**config.mk**
```make
export PLATFORM = asap7
export DESIGN_NAME = sequence_cracker
export DESIGN_NICKNAME = d
export VERILOG_FILES = /design/src/rtl/sequence_cracker.sv
export SDC_FILE = /design/constraint.sdc
export NUM_CORES = 1
export LEC_CHECK = 0
export BUFFER_PORTS_ARGS = -buffer_cell BUFx2_ASAP7_75t_R
export CORE_AREA = 1 1 10.8 13
export CORNER = WC
export DETAILED_ROUTE_END_ITERATION = 8
export DIE_AREA = 0 0 11.8 14
export PLACE_DENSITY = 0.49
export SLEW_MARGIN = 20
export SYNTH_ARGS = -nofsm -noshare
export SYNTH_HDL_FRONTEND = slang
export SYNTH_SLANG_ARGS = --single-unit
```
**constraint.sdc**
```tcl
# times in ps, capacitances in fF
create_clock -name clk -period 440 [get_ports clk]
set_input_delay 88 -clock clk [delete_from_list [all_inputs] [get_ports clk]]
set_output_delay 88 -clock clk [all_outputs]
set_load 2 [all_outputs]
```
**src/rtl/sequence_cracker.sv**
```systemverilog
// Recovers an 8-bit detector secret bit by bit through trigger/data GPIO pulses.
// Optional macro SEQUENCE_CRACKER_STATS_EN adds the tx_count trigger-pulse counter.
module sequence_cracker #(
    parameter int PULSE_CYCLES  = 4,
    parameter int SETTLE_CYCLES = 4
) (
    input  logic       clk,
    input  logic       reset_btn,
    input  logic       start,
    input  logic [3:0] match_in,
    output logic [1:0] gpio_out,
    output logic       busy,
    output logic       done,
    output logic       fail,
    output logic [7:0] found,
    output logic [3:0] bits_known
`ifdef SEQUENCE_CRACKER_STATS_EN
    ,
    output logic [7:0] tx_count
`endif
);

    localparam int MAXC = (PULSE_CYCLES > SETTLE_CYCLES) ? PULSE_CYCLES : SETTLE_CYCLES;
    localparam int CW   = (MAXC > 1) ? $clog2(MAXC) : 1;

    typedef enum logic [2:0] {
        ST_IDLE,
        ST_SETUP,
        ST_TRIG_HI,
        ST_TRIG_LO,
        ST_SETTLE,
        ST_EVAL,
        ST_DONE,
        ST_FAIL
    } state_t;

    state_t        state_q, state_d;
    logic [CW-1:0] cnt_q, cnt_d;
    logic [3:0]    k_q, k_d;
    logic [3:0]    idx_q, idx_d;
    logic [7:0]    found_q, found_d;
    logic          replay_q, replay_d;
    logic          accept;
    logic          cur_bit;
    logic [3:0]    match_sat;
    logic [4:0]    thr;

    always_ff @(posedge clk) begin
        if (reset_btn) begin
            state_q  <= ST_IDLE;
            cnt_q    <= '0;
            k_q      <= '0;
            idx_q    <= '0;
            found_q  <= '0;
            replay_q <= 1'b0;
        end else begin
            state_q  <= state_d;
            cnt_q    <= cnt_d;
            k_q      <= k_d;
            idx_q    <= idx_d;
            found_q  <= found_d;
            replay_q <= replay_d;
        end
    end

    // Replay resends the confirmed prefix from the MSB, then the guessed 1.
    always_comb begin
        cur_bit = 1'b0;
        if (replay_q) begin
            if (idx_q < k_q) cur_bit = found_q[3'(4'd7 - idx_q)];
            else             cur_bit = 1'b1;
        end
    end

    assign match_sat = (match_in > 4'd8) ? 4'd8 : match_in;
    assign thr       = {1'b0, k_q} + 5'd1;

    always_comb begin
        state_d  = state_q;
        cnt_d    = cnt_q;
        k_d      = k_q;
        idx_d    = idx_q;
        found_d  = found_q;
        replay_d = replay_q;
        accept   = 1'b0;
        case (state_q)
            ST_IDLE, ST_DONE, ST_FAIL: begin
                if (start) begin
                    accept   = 1'b1;
                    k_d      = '0;
                    idx_d    = '0;
                    found_d  = '0;
                    replay_d = 1'b0;
                    cnt_d    = '0;
                    state_d  = ST_SETUP;
                end
            end
            ST_SETUP: begin
                cnt_d   = '0;
                state_d = ST_TRIG_HI;
            end
            ST_TRIG_HI: begin
                if (cnt_q == CW'(PULSE_CYCLES - 1)) begin
                    cnt_d   = '0;
                    state_d = ST_TRIG_LO;
                end else begin
                    cnt_d = cnt_q + 1'b1;
                end
            end
            ST_TRIG_LO: begin
                if (cnt_q == CW'(PULSE_CYCLES - 1)) begin
                    cnt_d   = '0;
                    state_d = ST_SETTLE;
                end else begin
                    cnt_d = cnt_q + 1'b1;
                end
            end
            ST_SETTLE: begin
                if (cnt_q == CW'(SETTLE_CYCLES - 1)) begin
                    cnt_d = '0;
                    if (replay_q && (idx_q != k_q)) begin
                        idx_d   = idx_q + 1'b1;
                        state_d = ST_SETUP;
                    end else begin
                        state_d = ST_EVAL;
                    end
                end else begin
                    cnt_d = cnt_q + 1'b1;
                end
            end
            ST_EVAL: begin
                idx_d = '0;
                if ({1'b0, match_sat} >= thr) begin
                    found_d[3'(4'd7 - k_q)] = replay_q;
                    k_d      = k_q + 1'b1;
                    replay_d = 1'b0;
                    if (k_q == 4'd7) state_d = (match_sat == 4'd8) ? ST_DONE : ST_FAIL;
                    else             state_d = ST_SETUP;
                end else if (replay_q) begin
                    state_d = ST_FAIL;
                end else begin
                    replay_d = 1'b1;
                    state_d  = ST_SETUP;
                end
            end
            default: state_d = ST_IDLE;
        endcase
    end

    always_comb begin
        busy        = 1'b0;
        gpio_out    = 2'b00;
        case (state_q)
            ST_SETUP, ST_TRIG_LO, ST_SETTLE: begin
                busy        = 1'b1;
                gpio_out[0] = cur_bit;
            end
            ST_TRIG_HI: begin
                busy     = 1'b1;
                gpio_out = {1'b1, cur_bit};
            end
            ST_EVAL: busy = 1'b1;
            default: ;
        endcase
    end

    assign done       = (state_q == ST_DONE);
    assign fail       = (state_q == ST_FAIL);
    assign found      = found_q;
    assign bits_known = k_q;

`ifdef SEQUENCE_CRACKER_STATS_EN
    logic [7:0] tx_q;

    always_ff @(posedge clk) begin
        if (reset_btn)                               tx_q <= '0;
        else if (accept)                             tx_q <= '0;
        else if (state_q == ST_SETUP && tx_q != '1)  tx_q <= tx_q + 1'b1;
    end

    assign tx_count = tx_q;
`endif

endmodule

```
==> results.md, run 1 <==
Yosys:
- Each instance of the synthesized netlist takes up on average 0.117 sq um.
- In the synthesized netlist, the number of instances is 242.
- The cell area that synthesis handed to floorplanning was 28.2 sq um.
- For this run, the number of Yosys warnings is 1.
- The most common cell in the netlist is AND3x1_ASAP7_75t_R.
- In the synthesized netlist the dominant register cell turns out to be DFFHQNx1_ASAP7_75t_R.
- The synthesized net count is 249.
- The number of unique standard cell types used by synthesis is 34.
- The number of synthesized register bits is 22.
- The library cell with the largest summed area after synthesis is DFFHQNx1_ASAP7_75t_R.
- In the synthesized netlist, the cells that appear most often are AND3x1_ASAP7_75t_R, DFFHQNx1_ASAP7_75t_R, INVx1_ASAP7_75t_R.
- After synthesis, flip-flops and latches occupy 22.8% of the total area.
- The share of flip-flops with an asynchronous set or reset is 0%.
- After synthesis, the cell types taking the most area are DFFHQNx1_ASAP7_75t_R, AND3x1_ASAP7_75t_R, OA21x2_ASAP7_75t_R, NAND2x1_ASAP7_75t_R, OR3x1_ASAP7_75t_R.
- The area fraction of the dominant cell type after synthesis is 22.8%.

Power and ir drop:
- Of the total power, combinational logic draws 57.4%.
- The internal power is 128 uW.
- The clock network accounts for 14.0% of the total power.
- In this run switching power makes up 39.4% of total power.
- Power spread over the standard cell area amounts to 6300 nW/um^2.
- The maximum resistive drop on vdd is 1.69 mV.
- The total power draw is 211 uW.
- The sequential power share is 28.7%.
- Summed over all nets, the switching power comes to 83.2 uW.
- For this design the static power due to leakage is 466 nW.

Drt:
- The routed layout has 2,299 vias.
- The per-cell routed wire length is 1.84 um.
- In the routed design, unresolved DRC markers number 0.
- After detailed routing, the number of vias per cell comes to 6.25.
- The total iterations of the first detailed-routing run is 3.
- The aggregate routed wire length is 676 um.
- The number of routed nets with antenna violations is 0.
- The DRC marker count from the first detailed-route iteration is 61.

Floorplanning:
- The die area is 165 sq um.
- The die is 11.8 um wide.
- The placement row count is 44.
- In this run the vertical extent of the chip is 14 um.
- The core region is 116 sq um.
- Once the floorplan was initialized, standard cells occupied 24.3% of the core.
- For this design the top-level I/O count stands at 24.

Global route:
- The global-route wire length before repair is 1.06 mm.
- The total overflow reported by the global router is 0.
- The number of global-route vias before repair is 2,102.
- For this run, the total global-route usage over all layers was measured as 5.09%.
- The pin count of the biggest net entering global routing is 23.

Timing:
- Counting I/O delays and the setup requirement, the final critical path takes 499 ps.
- The count of pins over their slew limit is 0.
- The final clock period utilization by the worst path is 113%.
- Based on the critical path, the design can be clocked at up to 2000 MHz.
- Setup repair after global routing could not meet its margin everywhere.
- Setup slack on the critical path of the routed design comes to -59.3 ps.
- The number of failing hold endpoints at the final stage is 0.
- Across the routed clock network, the largest skew measured is 3.55 ps.
- Headroom to the max-slew limit came out at 54.1%.
- In the final timing run, aggregate negative setup slack is -59.3 ps.
- At the pin with the least slew margin, the transition time is 147 ps.
- Setup violations remaining at the end of the flow were counted as 1.

Placement:
- The congestion estimate from routability-driven global placement came to 0.551.
- Counting tap cells, the placed design contains a total of 352 instances.
- The half-perimeter wire length after placement is 518 um.
- In this run the tool buffered the top-level ports with 23 buffer cells.
- OpenSTA, run right after detailed placement, puts the worst setup slack at 15.5 ps.
- The placement-stage cell area is 32.0 sq um.

Clocking:
- The register clock-pin slew on the reported worst setup and hold paths is 41 ps.
- The depth of the CTS H-tree is 1.
- The later-pin clock latency in the skew report is 78 ps.
- The number of buffers inserted during clock tree synthesis is 3.
- After clock tree synthesis, the flow added hold-fix buffers numbering 0.
- The TritonCTS clock tree is built.
- Clock tree synthesis selected as its root buffer the cell BUFx4_ASAP7_75t_R.
- The maximum clock path buffer count is 2.
- For this design, the sink count on the clock tree is 22.

Min path:
- The startpoint identified for the worst hold timing path is reset_btn.
- The cell depth of the worst hold path is 3.
- The min-delay analysis places its worst path in the category in -> reg.
- The worst hold path terminates at state_q[2].

Cells and area:
- The share of post-route cells with drive strength above 1 is 45.0%.
- The final net count is 288.
- The antenna cell count is 0.
- The area growth from synthesis to final layout is 19.1%.
- The fill cell instance count of the final layout is 586.
- The final cell count without fillers is 368.
- The final design instance area without fill is 33.6 sq um.

Run status:
- The final reports fail on setup timing.
- The flow ran to the end, but the final reports show violations.

Worst setup path:
- The launching element of the worst setup path is idx_q[0].
- The launch point of the worst reg-to-reg path is bits_known[2].
- The start-to-end type of the worst setup path is reg -> out.
- The data required time at the worst endpoint is 352 ps.
- The minimum setup slack among reg-to-reg paths is 12 ps.
- The maximum fanout count along the critical path is 4.
- The worst setup path is captured at an output pin.
- The worst setup path is launched from a flop.
- The reg-to-reg critical path endpoint is bits_known[1].
- The data arrival at the endpoint of the critical path is 411 ps.
- Counting cells, the worst reg-to-reg path comes to 8.

Flow run:
- The number of violations of the max-capacitance limit is 0.
[flip-flops by register name, indices dropped and copies added (netlist names)]
name and count:
replay_q 1, found 8, cnt_q 2, state_q 3
idx_q 4, bits_known 4
[cells by family after synthesis]
family,Yosys count,share of synthesized area [%]
AOI/OAI and AO/OA,69,29.8
buffers and inverters,47,11.8
DFF,22,22.8
and+or+nand+nor,97,31.7
xor gates and xnor gates,6,3.41
adders and majority gates,1,0.465
[critical path, cell delays in order, from the launching register on]
cell                  delay (ps)
DFFHQNx1_ASAP7_75t_R          91
BUFx3_ASAP7_75t_R             40
OA211x2_ASAP7_75t_R           55
OA31x2_ASAP7_75t_R            39
MAJx2_ASAP7_75t_R             44
AOI221x1_ASAP7_75t_R          26
BUFx3_ASAP7_75t_R             37
[layout make-up]
class	count	area (sq um)	share of cell area, %
inverter	24	1.17	3.47
tap	88	2.57	7.64
timing repair buffer	57	4.55	13.5
multi-input combinational	173	18.4	54.9
clock buffer	4	0.423	1.26
sequential	22	6.43	19.1
[repair_timing]
| item | CTS | global route |
|---|---|---|
| setup buffers | 8 | 4 |
| pin swaps | 0 | 1 |
| resized for setup | 2 | 4 |
| setup endpoints to repair | 2 | 13 |
[metrics by stage]
| step | hold WS, ps | util (%) |
|---|---|---|
| 3_3_place_gp | 131 | 27.6 |
| 2_1_floorplan | 113 | - |
| 6_report | 61.8 | 28.9 |
| 4_1_cts | 62.5 | 28.5 |
| 5_1_grt | 63.6 | 28.9 |
| 3_5_place_dp | 130 | 27.6 |
[metal layers]
metal / global-route usage (%) / routed length (um) / part of all wire, %
M5: 1.74 / 22 / 3.3
M2: 10.7 / 274 / 41
M4: 0.761 / 19 / 2.8
M7: 0 / 0 / 0
M6: 0 / 0 / 0
M3: 11.2 / 359 / 53
[placed cells by master (no fill, tap or decap), types with 3 or more instances in the layout]
cell and count:
AND2x2_ASAP7_75t_R 11, AOI21x1_ASAP7_75t_R 4, NOR2x2_ASAP7_75t_R 3, BUFx3_ASAP7_75t_R 7, BUFx2_ASAP7_75t_R 46, AOI211x1_ASAP7_75t_R 3, INVx1_ASAP7_75t_R 19, AND4x1_ASAP7_75t_R 7
NOR2x1_ASAP7_75t_R 9, AO21x1_ASAP7_75t_R 13, INVx2_ASAP7_75t_R 3, AO32x1_ASAP7_75t_R 8, DFFHQNx1_ASAP7_75t_R 21, OAI21x1_ASAP7_75t_R 5, OA21x2_ASAP7_75t_R 16, OR2x2_ASAP7_75t_R 5
BUFx6f_ASAP7_75t_R 4, XOR2x2_ASAP7_75t_R 6, OR3x1_ASAP7_75t_R 14, OA211x2_ASAP7_75t_R 10, NAND2x1_ASAP7_75t_R 17, OA31x2_ASAP7_75t_R 3, AND3x1_ASAP7_75t_R 27, BUFx4_ASAP7_75t_R 3
[worst max-delay path by stage]
stage	to	slack, ps	cells past startpoint
6_report	gpio_out[0]	-59	6
3_5_place_dp	gpio_out[0]	15	6
2_1_floorplan	gpio_out[0]	2	6
4_1_cts	gpio_out[0]	-61	6
5_1_grt	gpio_out[0]	-70	7
3_3_place_gp	gpio_out[0]	9	6
[power by group through the flow]
stage	clock network (mW)	registers (mW)	logic, mW
after CTS	0.0299	0.0610	0.114
final	0.0295	0.0606	0.121
after global routing	0.0309	0.0612	0.128
after floorplan	0	0.0625	0.102
after global placement	0	0.0654	0.110
after detailed placement	0	0.0654	0.109
No activity file was read; power rests on OpenSTA's default activity.
==> run 2, diff against run 1 <==
==> constraint.sdc (replaced) <==
# times in ps, capacitances in fF
create_clock -name clk -period 490 [get_ports clk]
set_input_delay 98 -clock clk [delete_from_list [all_inputs] [get_ports clk]]
set_output_delay 98 -clock clk [all_outputs]
set_load 2 [all_outputs]
==> run 2 against run 1 <==
The run still ends with setup timing unresolved; global-route usage fell by 0.13 points; flip-flop and latch count did not move; largest cell class unchanged; highest routed layer unchanged; critical endpoint unchanged; worst setup slack improved by 33 ps; critical path type unchanged; sequential share of layout area rose by 0.65 points.
==> results.md, run 2 (synthesis results as in run 1) <==
Worst setup path:
- The worst-case reg-to-reg path depth is 6 (-2).
- STA classifies the critical path endpoint as an output pin.
- The minimum setup slack among reg-to-reg paths was 46 ps (+34 ps).
- The family with the most delay on the worst path is compound AO/OA/AOI/OAI gates.
- The launch point of the worst reg-to-reg path is state_q[2].
- The maximum fanout count along the critical path is 4 (unchanged).
- The data required time at the worst endpoint is 392 ps (+40 ps).
- The data arrival at the endpoint of the critical path was 418 ps (+7 ps).
- The critical path buffer and inverter count is 2 (unchanged).
- The delay contributed by the slowest stage of the critical path is 110 ps (+19 ps).
- For this design, the slowest cell found on the critical path is DFFHQNx2_ASAP7_75t_R.
- Traced cell by cell, the critical path runs through BUFx6f -> OA211x2 -> OA31x2 -> MAJx2 -> AOI221x1 -> BUFx3.
- The type of element launching the critical path is a flop.
- The worst register-to-register path ends at state_q[2].
- The critical path is of the reg -> out type.

Timing:
- The count of pins over their slew limit is 0 (unchanged).
- Counting I/O delays and the setup requirement, the final critical path takes 516 ps.
- Setup repair after global routing could not meet its margin everywhere.
- The total setup violations reported at the end of the flow is 1 (unchanged).
- The slew of the pin with the lowest slew margin is 140 ps (-6.41 ps).
- The number of failing hold endpoints at the final stage is 0 (unchanged).
- The worst relative slew slack was 56.1% (+2.0 points).
- The final clock period utilization by the worst path is 105%.
- The hold slack was 73.0 ps (+11.2 ps).
- The worst-case clock skew came to 3.67 ps (+0.116 ps).
- For this run, the top clock speed supported by timing is 1940 MHz.
- The setup slack after layout is -25.9 ps (+33.4 ps).

Power and ir drop:
- The total power draw is 180 uW (-15%).
- The maximum resistive drop on vdd is 1.64 mV (-3.1%).
- The leakage power total is 448 nW (-3.8%).
- The power density over the cells came to 5520 nW/um^2 (-12%).

Cells and area:
- The register area is 6.44 sq um (+0.23%).
- In the layout the commonest cells are BUFx2_ASAP7_75t_R, AND3x1_ASAP7_75t_R, DFFHQNx1_ASAP7_75t_R.
- The flip-flop count of the largest register after layout was 8 (unchanged).
- The final cell count without fillers was 355 (-3.5%).
- The library cell used most frequently in the layout, excluding fill and tap cells, is BUFx2_ASAP7_75t_R.
- The antenna cell count is 0 (unchanged).
- The area growth from synthesis to final layout is 15.4%.
- The share of post-route cells with drive strength above 1 is 43.1% (-1.9 points).
- The final net count is 275 (-4.5%).
- The multi-input combinational cell area is 18.4 sq um (unchanged).
- The share of the core filled with cells was 28.0% (-0.89 points).
- The fill cell instance count of the final layout is 567 (-3.2%).

Placement:
- The number of port buffers was 23 (unchanged).
- The final weighted congestion in routability-driven placement is 0.525 (-4.7%).
- The number of placed cells counting well taps is 344 (-2.3%).
- The half-perimeter wire length after placement is 509 um (-1.7%).
- The worst slack at placement is 35.6 ps (+20.1 ps).

Drt:
- The per-cell routed wire length was 1.88 um (+2.1%).
- The DRC marker count from the first detailed-route iteration was 64 (+4.9%).
- The routed length on M3 was 351 um (-2.2%).
- The M2 wire length is 257 um (-6.2%).
- The aggregate routed wire length is 666 um (-1.5%).
- The total vias in the final route was 2,223 (-3.3%).
- The length of routed M4 wiring is 34 um (+79%).
- The via-per-instance ratio is 6.26 (+0.24%).
- The total iterations of the first detailed-routing run is 3 (unchanged).
- The number of routed nets with antenna violations came to 0 (unchanged).
- The DRC violation count after routing is 0 (unchanged).

Floorplanning:
- The area of the core region is 116 sq um (unchanged).
- The vertical extent of the die is 14 um (unchanged).
- The I/O pin count is 24 (unchanged).
- The die area was 165 sq um (unchanged).
- The width of the die is 11.8 um (unchanged).
- The starting utilization of the core area is 24.3% (unchanged).
- The placement row count was 44 (unchanged).

Clocking:
- The clock sink total is 22 (unchanged).
- The number of buffers inserted during clock tree synthesis is 3 (unchanged).
- The depth of the CTS H-tree was 1 (unchanged).
- The maximum clock path buffer count is 2 (unchanged).
- The root buffer cell is BUFx4_ASAP7_75t_R.
- The register clock-pin slew on the reported worst setup and hold paths is 40 ps (about the same).
- The later-pin clock latency in the skew report was 78 ps (about the same).
- The TritonCTS clock tree is built.

Run status:
- The final reports fail on setup timing.
- The run finished, with violations left.

Min path:
- The type of the most critical hold path is in -> reg.
- The source of the worst hold timing path is reset_btn.
- The cell depth of the worst hold path is 3 (unchanged).
- The path with the worst hold slack has its endpoint at state_q[2].

Global route:
- The pin count of the biggest net entering global routing is 19 (-17%).
- The total overflow reported by the global router was 0 (unchanged).
- The global-route wire length before repair is 1.03 mm (-2.1%).
- The combined global-route utilization of all metal layers is 4.96% (-0.13 points).
- The number of global-route vias before repair is 2,154 (+2.5%).

Flow run:
- The number of violations of the max-capacitance limit is 0 (unchanged).
==> run 2: cell type report <==
cell class | instances | area share [%]
timing repair buffer | 44 | 10.7
inverter | 24 | 3.63
tap | 88 | 7.89
multi-input combinational | 173 | 56.7
sequential | 22 | 19.8
clock buffer | 4 | 1.30
==> run 2: timing repair <==
| item | CTS | global route |
|---|---|---|
| gates resized for setup | 4 | 3 |
| setup endpoints to repair | 1 | 1 |
| hold buffers | 0 | 0 |
| pin swaps | 6 | 0 |
| cloned | 0 | 0 |
| setup buffers | 7 | 0 |
==> run 2: report_power, final <==
part | leakage, nW | internal (mW) | switching (mW)
clock | 6.84 | 0.0116 | 0.0145
sequential | 57.4 | 0.0497 | 0.00762
combinational | 384 | 0.0452 | 0.0504
total | 448 | 0.106 | 0.0726
==> run 2: how the worst max path moves through the flow <==
stage	startpoint	end	slack [ps]	cells after the start
final	idx_q[1]	gpio_out[0]	-26	6
after global routing	idx_q[1]	gpio_out[0]	-39	7
after CTS	idx_q[0]	gpio_out[0]	-26	6
after detailed placement	idx_q[0]	gpio_out[0]	36	6
after global placement	idx_q[0]	gpio_out[0]	31	6
after floorplan	bits_known[1]	gpio_out[0]	42	6
==> run 2: metrics by stage <==
stage / setup TNS (ps) / area, sq um
after floorplan: 0 / 28.2
after global placement: 0 / 31.4
after detailed placement: 0 / 31.4
after CTS: -25.8 / 32.4
after global routing: -38.8 / 32.5
final: -25.9 / 32.5
==> run 2: worst min-delay path: cells and delay by family <==
| family | cells | cell delay (ps) |
|---|---|---|
| AO/OA/AOI/OAI | 2 | 50 |
| buffers and inverters | 1 | 29 |
==> run 2: routing by layer <==
| layer | vias to the layer above | GRT usage (%) | part of all wire, % |
|---|---|---|---|
| M5 | 0 | 1.54 | 3.3 |
| M6 | 0 | 0 | 0 |
| M1 | 904 | - | - |
| M3 | 73 | 10.7 | 53 |
| M2 | 1227 | 10.4 | 39 |
| M4 | 19 | 1.20 | 5.1 |
| M7 | - | 0 | 0 |
